**src/rtl/pipe_hazard_ctrl_if.sv**
```systemverilog
// Control bundle between the hazard controller and the pipeline stage registers,
// memory handshakes and performance counters.
interface pipe_hazard_ctrl_if #(
  parameter int STAGE_NUM = 6,
  parameter int CNT_W     = 32
);
  logic [4:0]           id_rs1_addr;
  logic [4:0]           id_rs2_addr;
  logic                 id_rs1_used;
  logic                 id_rs2_used;
  logic [4:0]           ex_rd;
  logic                 ex_wreg;
  logic                 ex_memrd;
  logic                 ex_branch_taken;
  logic                 imem_req;
  logic                 imem_ready;
  logic                 dmem_req;
  logic                 dmem_ready;
  logic                 perf_clr;
  logic [STAGE_NUM-1:0] stall;
  logic                 flush;
  logic                 squash_fetch;
  logic [CNT_W-1:0]     cnt_lu;
  logic [CNT_W-1:0]     cnt_imem;
  logic [CNT_W-1:0]     cnt_dmem;
  logic [CNT_W-1:0]     cnt_flush;

  modport slave (
    input  id_rs1_addr, id_rs2_addr, id_rs1_used, id_rs2_used,
    input  ex_rd, ex_wreg, ex_memrd, ex_branch_taken,
    input  imem_req, imem_ready, dmem_req, dmem_ready, perf_clr,
    output stall, flush, squash_fetch,
    output cnt_lu, cnt_imem, cnt_dmem, cnt_flush
  );

  modport master (
    output id_rs1_addr, id_rs2_addr, id_rs1_used, id_rs2_used,
    output ex_rd, ex_wreg, ex_memrd, ex_branch_taken,
    output imem_req, imem_ready, dmem_req, dmem_ready, perf_clr,
    input  stall, flush, squash_fetch,
    input  cnt_lu, cnt_imem, cnt_dmem, cnt_flush
  );
endinterface

```
**src/rtl/pipe_hazard_ctrl.sv**
```systemverilog
// Pipeline hazard controller: prioritised stall/flush selection, in-flight fetch
// squashing after redirects, and per-cause performance counters.
module pipe_hazard_ctrl #(
  parameter int STAGE_NUM = 6,
  parameter int CNT_W     = 32
) (
  input logic               clk,
  input logic               rstn,
  pipe_hazard_ctrl_if.slave bus
);

  typedef enum logic {RUN, FETCH_WAIT} state_t;

  state_t state_reg, state_next;
  logic   squash_pending_reg, squash_pending_next;
  logic   dmem_wait, imem_wait, lu;
  logic   sel_dmem, sel_lu, sel_imem, flush_int, squash_int;

  assign dmem_wait = bus.dmem_req & ~bus.dmem_ready;
  assign imem_wait = (state_reg == FETCH_WAIT) & ~bus.imem_ready;
  assign lu = bus.ex_memrd & bus.ex_wreg & (bus.ex_rd != 5'd0) &
              ((bus.id_rs1_used & (bus.id_rs1_addr == bus.ex_rd)) |
               (bus.id_rs2_used & (bus.id_rs2_addr == bus.ex_rd)));

  always_ff @(posedge clk or negedge rstn) begin
    if (!rstn) begin
      state_reg          <= RUN;
      squash_pending_reg <= 1'b0;
    end else begin
      state_reg          <= state_next;
      squash_pending_reg <= squash_pending_next;
    end
  end

  always_comb begin
    sel_dmem            = 1'b0;
    sel_lu              = 1'b0;
    sel_imem            = 1'b0;
    flush_int           = 1'b0;
    state_next          = state_reg;
    squash_pending_next = squash_pending_reg;

    // A taken branch waiting behind a data stall is re-evaluated once MEM frees up.
    if (dmem_wait)                sel_dmem  = 1'b1;
    else if (bus.ex_branch_taken) flush_int = 1'b1;
    else if (lu)                  sel_lu    = 1'b1;
    else if (imem_wait)           sel_imem  = 1'b1;

    case (state_reg)
      RUN:        if (bus.imem_req & ~bus.imem_ready) state_next = FETCH_WAIT;
      FETCH_WAIT: if (bus.imem_ready & ~bus.imem_req) state_next = RUN;
      default:    state_next = RUN;
    endcase

    squash_int = bus.imem_ready & (squash_pending_reg | flush_int);
    if (squash_int)
      squash_pending_next = 1'b0;
    else if (flush_int & (state_reg == FETCH_WAIT))
      squash_pending_next = 1'b1;
  end

  wire [STAGE_NUM-1:0] stall_vec;
  for (genvar gi = 0; gi < STAGE_NUM; gi++) begin : g_stall
    assign stall_vec[gi] = ((gi <= 4) & sel_dmem) | ((gi <= 2) & sel_lu) |
                           ((gi <= 1) & sel_imem);
  end

  assign bus.stall        = stall_vec;
  assign bus.flush        = flush_int;
  assign bus.squash_fetch = squash_int;

  // Counter slots: 0 load-use, 1 fetch wait, 2 data wait, 3 flush.
  logic [CNT_W-1:0] cnt_reg [4];
  wire  [3:0]       cnt_inc = {flush_int, sel_dmem, sel_imem, sel_lu};

  for (genvar gi = 0; gi < 4; gi++) begin : g_cnt
    always_ff @(posedge clk or negedge rstn) begin
      if (!rstn)
        cnt_reg[gi] <= '0;
      else if (bus.perf_clr)
        cnt_reg[gi] <= '0;
      else if (cnt_inc[gi])
        cnt_reg[gi] <= cnt_reg[gi] + CNT_W'(1);
    end
  end

  assign bus.cnt_lu    = cnt_reg[0];
  assign bus.cnt_imem  = cnt_reg[1];
  assign bus.cnt_dmem  = cnt_reg[2];
  assign bus.cnt_flush = cnt_reg[3];

endmodule

```
**src/flat_wrapper.sv**
```systemverilog
// flat-port wrapper written by rule: the top's interface ports become plain ports
module pipe_hazard_ctrl_flat 
#(
  parameter int STAGE_NUM = 6,
  parameter int CNT_W     = 32
)
  (clk, rstn, bus_id_rs1_addr, bus_id_rs2_addr, bus_id_rs1_used, bus_id_rs2_used, bus_ex_rd, bus_ex_wreg, bus_ex_memrd, bus_ex_branch_taken, bus_imem_req, bus_imem_ready, bus_dmem_req, bus_dmem_ready, bus_perf_clr, bus_stall, bus_flush, bus_squash_fetch, bus_cnt_lu, bus_cnt_imem, bus_cnt_dmem, bus_cnt_flush);
  pipe_hazard_ctrl_if #(.STAGE_NUM(STAGE_NUM), .CNT_W(CNT_W)) bus_i ();
  input logic clk;
  input logic rstn;
  input wire logic [$bits(bus_i.id_rs1_addr)-1:0] bus_id_rs1_addr;
  input wire logic [$bits(bus_i.id_rs2_addr)-1:0] bus_id_rs2_addr;
  input wire logic [$bits(bus_i.id_rs1_used)-1:0] bus_id_rs1_used;
  input wire logic [$bits(bus_i.id_rs2_used)-1:0] bus_id_rs2_used;
  input wire logic [$bits(bus_i.ex_rd)-1:0] bus_ex_rd;
  input wire logic [$bits(bus_i.ex_wreg)-1:0] bus_ex_wreg;
  input wire logic [$bits(bus_i.ex_memrd)-1:0] bus_ex_memrd;
  input wire logic [$bits(bus_i.ex_branch_taken)-1:0] bus_ex_branch_taken;
  input wire logic [$bits(bus_i.imem_req)-1:0] bus_imem_req;
  input wire logic [$bits(bus_i.imem_ready)-1:0] bus_imem_ready;
  input wire logic [$bits(bus_i.dmem_req)-1:0] bus_dmem_req;
  input wire logic [$bits(bus_i.dmem_ready)-1:0] bus_dmem_ready;
  input wire logic [$bits(bus_i.perf_clr)-1:0] bus_perf_clr;
  output wire logic [$bits(bus_i.stall)-1:0] bus_stall;
  output wire logic [$bits(bus_i.flush)-1:0] bus_flush;
  output wire logic [$bits(bus_i.squash_fetch)-1:0] bus_squash_fetch;
  output wire logic [$bits(bus_i.cnt_lu)-1:0] bus_cnt_lu;
  output wire logic [$bits(bus_i.cnt_imem)-1:0] bus_cnt_imem;
  output wire logic [$bits(bus_i.cnt_dmem)-1:0] bus_cnt_dmem;
  output wire logic [$bits(bus_i.cnt_flush)-1:0] bus_cnt_flush;
  assign bus_i.id_rs1_addr = bus_id_rs1_addr;
  assign bus_i.id_rs2_addr = bus_id_rs2_addr;
  assign bus_i.id_rs1_used = bus_id_rs1_used;
  assign bus_i.id_rs2_used = bus_id_rs2_used;
  assign bus_i.ex_rd = bus_ex_rd;
  assign bus_i.ex_wreg = bus_ex_wreg;
  assign bus_i.ex_memrd = bus_ex_memrd;
  assign bus_i.ex_branch_taken = bus_ex_branch_taken;
  assign bus_i.imem_req = bus_imem_req;
  assign bus_i.imem_ready = bus_imem_ready;
  assign bus_i.dmem_req = bus_dmem_req;
  assign bus_i.dmem_ready = bus_dmem_ready;
  assign bus_i.perf_clr = bus_perf_clr;
  assign bus_stall = bus_i.stall;
  assign bus_flush = bus_i.flush;
  assign bus_squash_fetch = bus_i.squash_fetch;
  assign bus_cnt_lu = bus_i.cnt_lu;
  assign bus_cnt_imem = bus_i.cnt_imem;
  assign bus_cnt_dmem = bus_i.cnt_dmem;
  assign bus_cnt_flush = bus_i.cnt_flush;
  pipe_hazard_ctrl #(.STAGE_NUM(STAGE_NUM), .CNT_W(CNT_W)) u_core (.clk(clk), .rstn(rstn), .bus(bus_i));
endmodule
```
**config.mk**
```make
export PLATFORM = asap7
export DESIGN_NAME = pipe_hazard_ctrl_flat
export DESIGN_NICKNAME = d
export VERILOG_FILES = /design/src/rtl/pipe_hazard_ctrl_if.sv /design/src/rtl/pipe_hazard_ctrl.sv /design/src/flat_wrapper.sv
export SDC_FILE = /design/constraint.sdc
export NUM_CORES = 1
export LEC_CHECK = 0
export BUFFER_PORTS_ARGS = -buffer_cell BUFx2_ASAP7_75t_R
export CORE_MARGIN = 1.5
export CORE_UTILIZATION = 50
export CORNER = BC
export CTS_CLUSTER_SIZE = 12
export DETAILED_ROUTE_END_ITERATION = 8
export GPL_ROUTABILITY_DRIVEN = 0
export GPL_TIMING_DRIVEN = 0
export HOLD_SLACK_MARGIN = 10.0
export PLACE_DENSITY = 0.72
export RECOVER_POWER = 100
export SETUP_SLACK_MARGIN = 40.0
export SKIP_CTS_REPAIR_TIMING = 1
export SYNTH_ARGS = -nofsm -noshare
export SYNTH_HDL_FRONTEND = slang
export SYNTH_SLANG_ARGS = --single-unit
```
**constraint.sdc**
```tcl
# times in ps, capacitances in fF
create_clock -name clk -period 390 [get_ports clk]
set_input_delay 78 -clock clk [delete_from_list [all_inputs] [get_ports clk]]
set_output_delay 78 -clock clk [all_outputs]
set_load 0.5 [all_outputs]
```
Word-level counts from Yosys, hierarchy flattened:

Index checks and enable logic that the tools add are counted.

* register bits after elaboration: 130
* output and inout port bits: 136
* logic and storage cells: 60

* add/subtract/negate cells: 4
* equality and inequality tests: 2
* muxes and demuxes: 23
* bitwise logic cells: 19
* reduce and logical (&&, ||, !) cells: 6

Operator list (count)
* 32-bit two-way mux: 8
* 32-bit by 1-bit adder with 32-bit output (second input constant): 4
* 1-bit two-way mux: 14
* 1-bit bitwise AND: 11
* 5-bit equality test: 2
* 2-bit nonzero test: 5
* 5-bit nonzero test: 1
* 1-bit inverter: 4
* 1-bit bitwise OR: 4
* 1-bit one-hot mux with 2 select lines: 1

Depth between registers and ports, before layout:

Gate-level depths: netlist of run 1.

* word-level depth: 9
* mapped depth: 8

Worst setup path after synthesis of run 1:

No wires, ideal clock.

* path kind: input -> output
* start point: input bus_ex_rd[0]
* end point: output bus_stall[1]
* arrival time: 229.3 ps
* data required time: 312.0 ps
* slack: 82.7 ps
* cell stages on the path: 8
* path buffers: 3
* cells stage by stage: XNOR2x2 > AND4x1 > AO22x1 > BUFx2 > AOI21x1 > BUFx2 > OR2x2 > BUFx2

* cells in the longest elaborated chain, start to end: 9

Ends and longest elaborated chain
* start, declared: line flat_wrapper.sv:15 `input wire logic [$bits(bus_i.ex_rd)-1:0] bus_ex_rd;`
* 5-bit equality test (on tied branches): line pipe_hazard_ctrl.sv:22, pipe_hazard_ctrl.sv:23
* 1-bit bitwise AND (on tied branches): line pipe_hazard_ctrl.sv:22, pipe_hazard_ctrl.sv:23
* 1-bit bitwise OR: line pipe_hazard_ctrl.sv:22 `((bus.id_rs1_used & (bus.id_rs1_addr == bus.ex_rd)) |`
* 1-bit bitwise AND (*): line pipe_hazard_ctrl.sv:21 `assign lu = bus.ex_memrd & bus.ex_wreg & (bus.ex_rd != 5'd0) &`
* 1-bit two-way mux: line pipe_hazard_ctrl.sv:46 `else if (lu) sel_lu = 1'b1;`
* 1-bit two-way mux: line pipe_hazard_ctrl.sv:45 `else if (bus.ex_branch_taken) flush_int = 1'b1;`
* 1-bit two-way mux: line pipe_hazard_ctrl.sv:44 `if (dmem_wait) sel_dmem = 1'b1;`
* 1-bit bitwise OR
* 1-bit bitwise OR (*)
* end, declared: line flat_wrapper.sv:24 `output wire logic [$bits(bus_i.stall)-1:0] bus_stall;`

Mark *: on every way between the ends. The rest lies on a longest branch, timed or not.

Worst setup path after layout of run 1:

* start point: input bus_ex_rd[0]
* end point: output bus_stall[1]

* cells in the longest elaborated chain, start to end: 9

Ends and longest elaborated chain
* 5-bit equality test (on tied branches): line pipe_hazard_ctrl.sv:22, pipe_hazard_ctrl.sv:23
* 1-bit bitwise AND (on tied branches): line pipe_hazard_ctrl.sv:22, pipe_hazard_ctrl.sv:23
* 1-bit bitwise OR: line pipe_hazard_ctrl.sv:22
* 1-bit bitwise AND (*): line pipe_hazard_ctrl.sv:21
* 1-bit two-way mux: line pipe_hazard_ctrl.sv:46
* 1-bit two-way mux: line pipe_hazard_ctrl.sv:45
* 1-bit two-way mux: line pipe_hazard_ctrl.sv:44
* 1-bit bitwise OR: line pipe_hazard_ctrl.sv:64 `assign stall_vec[gi] = ((gi <= 4) & sel_dmem) | ((gi <= 2) & sel_lu) |`
* 1-bit bitwise OR (*): line pipe_hazard_ctrl.sv:64

Marks and branches as above.

==> results of run 1 <==
[cells in the final DEF, fill, tap and decap left out, types with 12 or more instances in the layout]
cell	netlist	layout
NOR2x1	20	20
AOI21x1	12	12
OR3x1	72	72
AND2x2	50	50
OAI21x1	28	28
TIEHIx1	1	130
INVx1	138	138
BUFx10	0	16
XNOR2x2	55	55
DFFASRHQNx1	130	130
AND3x1	56	56
AO21x1	23	23
OA211x2	15	15
BUFx2	33	200
AND4x1	12	12
OR5x1	21	21
OR2x2	22	22
OR4x1	45	45
NAND2x1	18	18
[power by group through the flow]
stage / sequential (mW) / clock, mW / combinational (mW)
3_3_place_gp: 0.285 / 0 / 0.0770
3_5_place_dp: 0.285 / 0 / 0.0802
6_report: 0.278 / 0.572 / 0.0779
2_1_floorplan: 0.285 / 0 / 0.0495
5_1_grt: 0.278 / 0.595 / 0.0829
4_1_cts: 0.279 / 0.575 / 0.0804
[area by class of cell]
cell class	instances	area share, %
Multi-Input combinational cell	486	38.1
Sequential cell	130	36.3
Timing Repair Buffer	162	8.70
Inverter	138	4.44
Tie cell	131	4.22
Clock buffer	26	3.67
Tap cell	108	2.32
Buffer	36	1.94
Clock inverter	5	0.322
[cell families after synthesis]
family / Yosys count / synth area share, %
AO/OA/AOI/OAI: 103 / 11.0
XOR/XNOR: 55 / 8.02
adder cells (fa/ha/maj): 1 / 0.119
buffers and inverters: 174 / 8.02
flip-flops: 130 / 44.8
other: 2 / 0.0796
AND/OR/NAND/NOR: 327 / 27.9
[worst paths after layout]
check,cells after the start,end,start,slack [ps]
worst max-delay path,10,bus_stall[1],bus_ex_rd[0],35
worst min-delay path,2,u_core.squash_pending_reg,bus_imem_ready,24
worst max register to register,7,u_core.bus.cnt_dmem[25],u_core.bus.cnt_dmem[2],105
worst min register to register,1,u_core.bus.cnt_imem[28],u_core.bus.cnt_imem[28],42
max in group asynchronous,2,u_core.bus.cnt_lu[9],rstn,232
min in group asynchronous,1,u_core.bus.cnt_imem[4],rstn,28
[critical path, delay by kind of cell]
kind,cells,cell delay [ps]
buffers and inverters,5,92
xor gates and xnor gates,1,21
AOI/OAI and AO/OA,2,34
and+or+nand+nor,2,49
[routing by layer]
metal / track usage [%] / up-vias
M1: - / 3158
M2: 22.0 / 4618
M3: 18.5 / 523
M4: 3.68 / 103
M5: 2.22 / 2
M6: 0 / 0
M7: 0 / -
==> impl_metrics.tcl, run 1 <==
set metrics [dict create \
    setup_tns_ps 0 \
    instances_no_fill 1222 \
    async_flop_share_pct 100 \
    worst_pin_slew_ps 206 \
    fillers 1222 \
    synth_cells 792 \
    port-buffer-count 160 \
    syn_area_um2 110 \
    setup_viol 0 \
    hold_viol 0 \
    num_antenna_cells 0 \
    internal_power_mw 0.664 \
    grt_pass1_vias 7679 \
    hold_ws_ps 24.3 \
    fp.dieH_um 17.8 \
    postRouteWirelength_mm 2.48 \
    p_leak_nw 69.3 \
    path_clk_slew_ps 12 \
    synth_cell_types 34 \
    ir_worst_vdd_v 0.00274 \
    crit_path_start_kind "primary input" \
    ant_nets 0 \
    synth.area.top_cells "DFFASRHQNx1, XNOR2x2, OR3x1, INVx1, AND3x1" \
    grt_setup_unrepaired "false" \
    power_frac_seq_pct 30.0 \
    finish.instance_area_um2 136 \
    netlist.area_leader.share_pct 44.8 \
    placed_cells_incl_taps 1191 \
    max_freq_mhz 2820 \
    fin_ws_ps 34.8 \
    cts_tree "built" \
    ios 163 \
    grt_pass1_wl_mm 3.92 \
    synth_area_per_cell_um2 0.139 \
    pre_cts_slack_ps 33.7 \
    drv_slew 0 \
    gr-total-overflow 0 \
    core.rowCount 54 \
    num_vias 8404 \
    fin_crit_ps 355 \
    synth_warnings 1 \
    yosysMostFrequentCell "INVx1" \
    p_per_area_nw_per_um2 6840 \
    total_power_mw 0.928 \
    grt_start_max_net_pins 58 \
    drc 0 \
    hpwl_mm 1.91 \
    viasPerCell 6.88 \
    finalClockSkew_ps 4.58 \
    die_w_um 17.8 \
    drt_iter0_drc 165 \
    areaGrowthSynthToFinish_pct 23.5 \
    status "finished clean" \
    clock_latency_ps 62 \
    yosysTopAreaCell "DFFASRHQNx1" \
    drt-m2-wl_um 959 \
    worstPathCellList "BUFx2, XNOR2x2, AND4x1, AO22x1, BUFx2, AOI21x1, BUFx2, OR2x2, BUFx2, BUFx2" \
    layout-drive-gt1-share_pct 34.7 \
    ys_ff_latch 130 \
    clock-sinks 130 \
    cap_viol_max_count 0 \
    cpPeakStageDelay_ps 26 \
    seq_area_frac_synth_pct 44.8 \
    seq_area_um2 49.3 \
    h-tree-depth 4 \
    maxSlewHeadroom_pct 35.5 \
    final_util_pct 62.9 \
    m4_length_um 263 \
    wl_per_cell_um 2.03 \
    cts_buffers 17 \
    share_clk_of_total_power_pct 61.6 \
    nets 1129 \
    yosys_most_used_dff "DFFASRHQNx1" \
    multi_input_area_um2 51.7 \
    hp-class "primary input to flip-flop" \
    worst-path-max-fanout 10 \
    track_usage_pct 9.43 \
    initial_utilization_pct 51.0 \
    die_area_um2 318 \
    netlist_top_cells_count "INVx1, DFFASRHQNx1, OR3x1" \
    cpMostUsedCell "BUFx2" \
    p_sw_mw 0.264 \
    fin_crit_sh_pct 91.1 \
    wl_m3_mm 1.19 \
    placed_area_um2 131 \
    p_sw_share_pct 28.5 \
    arrival_ps 277 \
    required_ps 312 \
    root_buffer "BUFx4" \
    clock_path_buffers 2 \
    first_pass_iters 4 \
    p_comb_share_pct 8.4 \
    path_class "primary input to output port" \
    cp_slowest_cell "BUFx2" \
    core_um2 216 \
    worstSetupEndpointType "output port" \
]
No activity file was read; power rests on OpenSTA's default activity.
==> run 2: changes to the inputs <==
--- a/config.mk
+++ b/config.mk
@@ -5,6 +5,7 @@
 export SDC_FILE = /design/constraint.sdc
 export NUM_CORES = 1
 export LEC_CHECK = 0
+export ABC_AREA = 1
 export BUFFER_PORTS_ARGS = -buffer_cell BUFx2_ASAP7_75t_R
 export CORE_MARGIN = 1.5
 export CORE_UTILIZATION = 50
@@ -14,8 +15,8 @@
 export GPL_ROUTABILITY_DRIVEN = 0
 export GPL_TIMING_DRIVEN = 0
 export HOLD_SLACK_MARGIN = 10.0
-export PLACE_DENSITY = 0.72
-export RECOVER_POWER = 100
+export PLACE_DENSITY = 0.71
+export RECOVER_POWER = 25
 export SETUP_SLACK_MARGIN = 40.0
 export SKIP_CTS_REPAIR_TIMING = 1
 export SYNTH_ARGS = -nofsm -noshare
==> run 2 against run 1 <==
- die area grew 21%
- clock skew is essentially flat
- synthesized cell count is 37% higher
- final cell count up 25%
- total power grew 3.0%
- critical path type unchanged
- largest cell class unchanged
- largest power group unchanged
==> impl_metrics.tcl, run 2 <==
set metrics [dict create \
    status "finished clean" \
    cap_viol_max_count 0 \
    fin_crit_ps 334 \
    synth_area_per_cell_um2 0.127 \
    synth_cell_types 39 \
    synth_warnings 1 \
    h-tree-depth 4 \
    yosysMostFrequentCell "NAND2x1" \
    clock_path_buffers 2 \
    final_common_cell "BUFx2" \
    root_buffer "BUFx4" \
    crit_start "bus_ex_rd[0]" \
    ys_ff_latch 130 \
    setup_tns_ps 0 \
    path_class "primary input to output port" \
    synth_compound_area_share_pct 16.4 \
    placed_cells_incl_taps 1499 \
    die_w_um 19.6 \
    synth_cells 1086 \
    nets 1423 \
    ant_nets 0 \
    first_pass_iters 4 \
    max_freq_mhz 3000 \
    netlist_top_cells_count "NAND2x1, INVx1, DFFASRHQNx1" \
    hold_ws_ps 28.7 \
    p_leak_nw 85.0 \
    clock-sinks 130 \
    worstSetupEndpointType "output port" \
    initial_utilization_pct 50.4 \
    netlist.area_leader.share_pct 35.8 \
    port-buffer-count 160 \
    fin_crit_sh_pct 85.6 \
    num_vias 10400 \
    synth_xor_xnor_area_share_pct 3.27 \
    seq_area_frac_synth_pct 35.8 \
    setup_viol 0 \
    areaGrowthSynthToFinish_pct 19.1 \
    grt_setup_unrepaired "false" \
    path_clk_slew_ps 12 \
    hpwl_mm 2.50 \
    ios 163 \
    syn_area_um2 138 \
    core.rowCount 61 \
    worst_pin_slew_ps 206 \
    gr-total-overflow 0 \
    yosys_most_used_dff "DFFASRHQNx1" \
    layout-drive-gt1-share_pct 25.9 \
    postRouteWirelength_mm 3.20 \
    yosysTopAreaCell "DFFASRHQNx1" \
    final_cell_mix "BUFx2, NAND2x1, INVx1" \
    synth_comb_area_leader "simple AND/OR/NAND/NOR gates" \
    cts_buffers 17 \
    grt_start_max_net_pins 51 \
    grt_pass1_wl_mm 5.06 \
    maxSlewHeadroom_pct 35.7 \
    drv_slew 0 \
    placed_area_um2 159 \
    wl_per_cell_um 2.09 \
    worst-path-max-fanout 4 \
    hp-class "primary input to async pin" \
    num_antenna_cells 0 \
    async_flop_share_pct 100 \
    fp.dieH_um 19.6 \
    synthAdderAreaFrac_pct 0.0953 \
    track_usage_pct 10.2 \
    p_per_area_nw_per_um2 5830 \
    crit_path_start_kind "primary input" \
    clock_latency_ps 64 \
    die_area_um2 384 \
    drc 0 \
    core_um2 273 \
    arrival_ps 256 \
    viasPerCell 6.82 \
    drt_iter0_drc 166 \
    synth.area.top_cells "DFFASRHQNx1, NAND2x1, OAI21x1, NOR2x1, AND3x1" \
    hold_viol 0 \
    cts_tree "built" \
    yosys.area_share.simple_pct 36.1 \
    ir_worst_vdd_v 0.00331 \
    instances_no_fill 1530 \
    finalClockSkew_ps 4.57 \
    r2r-start "u_core.bus.cnt_lu[0]" \
    finish.instance_area_um2 164 \
    grt_pass1_vias 9766 \
    required_ps 312 \
]
run 2: changes by cell type after synthesis, moves of 38 or more:
cell and delta:
NAND2x1 +146, NOR2x1 +105, OAI21x1 +81, OR3x1 -63
XNOR2x2 -54, OR4x1 -38
run 2: final timing paths:
path                                            end  slack [ps]  cells after the start
max                                    bus_stall[1]          56                     11
max reg2reg                   u_core.bus.cnt_lu[20]         138                     10
min in group clk                   u_core.state_reg          34                      2
min                            u_core.bus.cnt_lu[9]          29                      1
max in group asynchronous  u_core.bus.cnt_flush[26]         150                      3
min reg2reg                   u_core.bus.cnt_lu[11]          41                      1
run 2: report_power, final:
part           switching [mW]  internal [mW]
combinational          0.0777         0.0329
sequential            0.00270          0.277
clock                   0.230          0.337
run 2: logic make-up after synthesis:
| logic type | count (synthesis) |
|---|---|
| adder cells (fa/ha/maj) | 1 |
| XOR/XNOR | 28 |
| AND/OR/NAND/NOR | 518 |
| other | 2 |
| AO/OA/AOI/OAI | 200 |
| buffers and inverters | 207 |
| flip-flops | 130 |
run 2: stage by stage:
step / worst slack [ps] / power [mW] / utilization, %
floorplan: 106 / 0.363 / -
global route: 49.7 / 0.982 / 60.1
detailed placement: 55.0 / 0.400 / 58.3
global placement: 56.8 / 0.397 / 58.1
CTS: 54.8 / 0.962 / 60.2
finish: 56.1 / 0.957 / 60.1
run 2: critical path, stage by stage:
cell and delay (ps):
BUFx2 16, XNOR2x1 18, AND2x2 17, AND3x1 22
INVx1 9, AOI21x1 19, NAND2x1 17, NAND2x1 15
OR2x2 18, BUFx2 13, BUFx2 12
run 2: routing by layer:
| layer | vias to the layer above | wire, µm | global-route usage (%) |
|---|---|---|---|
| M6 | 0 | 0 | 0 |
| M3 | 630 | 1590 | 21.1 |
| M4 | 110 | 333 | 3.20 |
| M1 | 3950 | - | - |
| M5 | 0 | 106 | 2.48 |
| M2 | 5752 | 1180 | 23.0 |
| M7 | - | 0 | 0 |
run 2: layout make-up:
| cell class | instances | area (µm²) |
|---|---|---|
| clock buffers | 22 | 4.48 |
| well taps | 122 | 3.56 |
| plain buffers | 37 | 3.73 |
| fillers | 1608 | 109 |
| clock inverters | 9 | 0.816 |
| repair buffers | 162 | 11.8 |
| multi-input cells | 747 | 76.9 |
| tie cells | 131 | 5.73 |
| inverters | 170 | 7.65 |
| flip-flops and latches | 130 | 49.3 |
==> run 3: changes to the inputs <==
--- a/config.mk
+++ b/config.mk
@@ -8,14 +8,14 @@
 export ABC_AREA = 1
 export BUFFER_PORTS_ARGS = -buffer_cell BUFx2_ASAP7_75t_R
 export CORE_MARGIN = 1.5
-export CORE_UTILIZATION = 50
+export CORE_UTILIZATION = 51
 export CORNER = BC
 export CTS_CLUSTER_SIZE = 12
 export DETAILED_ROUTE_END_ITERATION = 8
 export GPL_ROUTABILITY_DRIVEN = 0
 export GPL_TIMING_DRIVEN = 0
 export HOLD_SLACK_MARGIN = 10.0
-export PLACE_DENSITY = 0.71
+export PLACE_DENSITY = 0.72
 export RECOVER_POWER = 25
 export SETUP_SLACK_MARGIN = 40.0
 export SKIP_CTS_REPAIR_TIMING = 1
==> constraint.sdc (replaced) <==
# times in ps, capacitances in fF
create_clock -name clk -period 312 [get_ports clk]
set_input_delay 62.4 -clock clk [delete_from_list [all_inputs] [get_ports clk]]
set_output_delay 62.4 -clock clk [all_outputs]
set_load 0.5 [all_outputs]
==> run 3 against run 2 <==
- non-clock buffer count up 4
- final cell count up 0.13%
- worst hold slack worse by 12 ps
- wire length down 1.3%
- core utilization up 2.0 points
- register-to-register slack worse by 73 ps
- sequential share of layout area down 0.19 points
- global-route usage down 0.094 points
- design area up 0.63%
- setup slack worse by 28 ps
- critical path type unchanged
- critical endpoint unchanged
- largest power group unchanged
==> impl_metrics.tcl, run 3 (synthesis gave the netlist of run 2 again) <==
set metrics [dict create \
    status "finished clean" \
    wl_m3_mm 1.59 \
    die_w_um 19.4 \
    crit_path_start_kind "primary input" \
    gr-total-overflow 0 \
    fin_crit_sh_pct 91.1 \
    num_vias 10400 \
    setup_tns_ps 0 \
    ant_nets 0 \
    instances_no_fill 1532 \
    hpwl_mm 2.46 \
    p_per_area_nw_per_um2 7200 \
    internal_power_mw 0.818 \
    cts_buffers 17 \
    fin_ws_ps 27.6 \
    power_frac_seq_pct 29.5 \
    arrival_ps 222 \
    clock_path_buffers 2 \
    fillers 1575 \
    worst-path-max-fanout 3 \
    drv_slew 0 \
    ir_worst_vdd_v 0.00345 \
    highest_layer "M5" \
    fp.dieH_um 19.4 \
    cpPeakStageDelay_ps 26 \
    worstPathCellList "BUFx3, XOR2x2, NOR2x2, AND3x1, NAND2x1, AOI21x1, NAND2x1, NAND2x1, OR2x2, BUFx3, BUFx3" \
    die_area_um2 378 \
    finish.instance_area_um2 165 \
    worstSetupEndpointType "output port" \
    drt-m2-wl_mm 1.19 \
    clock_latency_ps 65 \
    p_comb_share_pct 12.1 \
    initial_utilization_pct 51.8 \
    reg2reg_to "u_core.bus.cnt_lu[20]" \
    hold_viol 0 \
    finalClockSkew_ps 6.30 \
    p_sw_share_pct 31.1 \
    hold_ws_ps 17.1 \
    cp_slowest_cell "XOR2x2" \
    core_um2 266 \
    min_to "u_core.state_reg" \
    setup_viol 0 \
    viasPerCell 6.77 \
    m4_length_um 300 \
    r2r_slack_ps 65 \
    p_leak_nw 86.1 \
    root_buffer "BUFx4" \
    areaGrowthSynthToFinish_pct 19.9 \
    fin_crit_ps 284 \
    final_common_cell "BUFx2" \
    final_util_pct 62.1 \
    grt_start_max_net_pins 53 \
    r2r-start "u_core.bus.cnt_lu[0]" \
    min_from "bus_imem_req" \
    grt_pass1_vias 9507 \
    final_cell_mix "BUFx2, NAND2x1, INVx1" \
    hp-class "primary input to flip-flop" \
    required_ps 250 \
    drc 0 \
    hold_depth 2 \
    layout-drive-gt1-share_pct 26.4 \
    ios 163 \
    path_clk_slew_ps 11 \
    port-buffer-count 160 \
    p_sw_mw 0.370 \
    wl_per_cell_um 2.06 \
    share_clk_of_total_power_pct 58.5 \
    max_freq_mhz 3520 \
    worst_pin_slew_ps 196 \
    cap_viol_max_count 0 \
    h-tree-depth 4 \
    clock-sinks 130 \
    total_power_mw 1.19 \
    ff2ff_path_depth 10 \
    first_pass_iters 4 \
    maxSlewHeadroom_pct 38.7 \
    placed_area_um2 159 \
    cts_tree "built" \
    core.rowCount 60 \
    pre_cts_slack_ps 10.6 \
    path_class "primary input to output port" \
    nets 1427 \
    grt_pass1_wl_mm 4.99 \
    num_antenna_cells 0 \
    grt_setup_unrepaired "true" \
    drt_iter0_drc 174 \
    track_usage_pct 10.1 \
    postRouteWirelength_mm 3.16 \
    placed_cells_incl_taps 1497 \
]
run 3: metal layers:
layer	GRT usage, %	vias up
M7	0	-
M1	-	3959
M6	0	0
M5	1.89	0
M4	3.57	110
M3	20.8	533
M2	23.0	5763
run 3: worst max-delay path by stage:
stage                             from            to  slack (ps)  cells past startpoint
global placement          bus_ex_rd[0]  bus_stall[1]          12                     11
finish                    bus_ex_rd[3]  bus_stall[1]          28                     11
floorplan           bus_id_rs1_addr[0]  bus_stall[1]          59                      9
detailed placement        bus_ex_rd[0]  bus_stall[1]          11                     11
CTS                       bus_ex_rd[0]  bus_stall[1]          10                     11
global route              bus_ex_rd[1]  bus_stall[1]          22                     11
run 3: final cells by class:
| class | count | area (µm²) | area share (%) |
|---|---|---|---|
| plain buffers | 37 | 3.75 | 2.27 |
| flip-flops and latches | 130 | 49.3 | 29.9 |
| inverters | 170 | 7.65 | 4.64 |
| tie cells | 131 | 5.73 | 3.47 |
| well taps | 120 | 3.50 | 2.12 |
| clock buffers | 25 | 4.69 | 2.84 |
| repair buffers | 166 | 12.7 | 7.72 |
| multi-input cells | 747 | 77.2 | 46.8 |
| clock inverters | 6 | 0.510 | 0.309 |
run 3: critical path: cells and delay by family:
family                    cells  cell delay [ps]
buffers and inverters         3               36
and+or+nand+nor               6               81
xor gates and xnor gates      1               26
AOI/OAI and AO/OA             1               15
run 3: power groups by stage:
| stage | sequential, mW | combinational [mW] | clock (mW) |
|---|---|---|---|
| 4_1_cts | 0.350 | 0.142 | 0.697 |
| 3_5_place_dp | 0.358 | 0.141 | 0 |
| 5_1_grt | 0.350 | 0.151 | 0.719 |
| 2_1_floorplan | 0.358 | 0.0956 | 0 |
| 3_3_place_gp | 0.358 | 0.137 | 0 |
| 6_report | 0.350 | 0.143 | 0.695 |
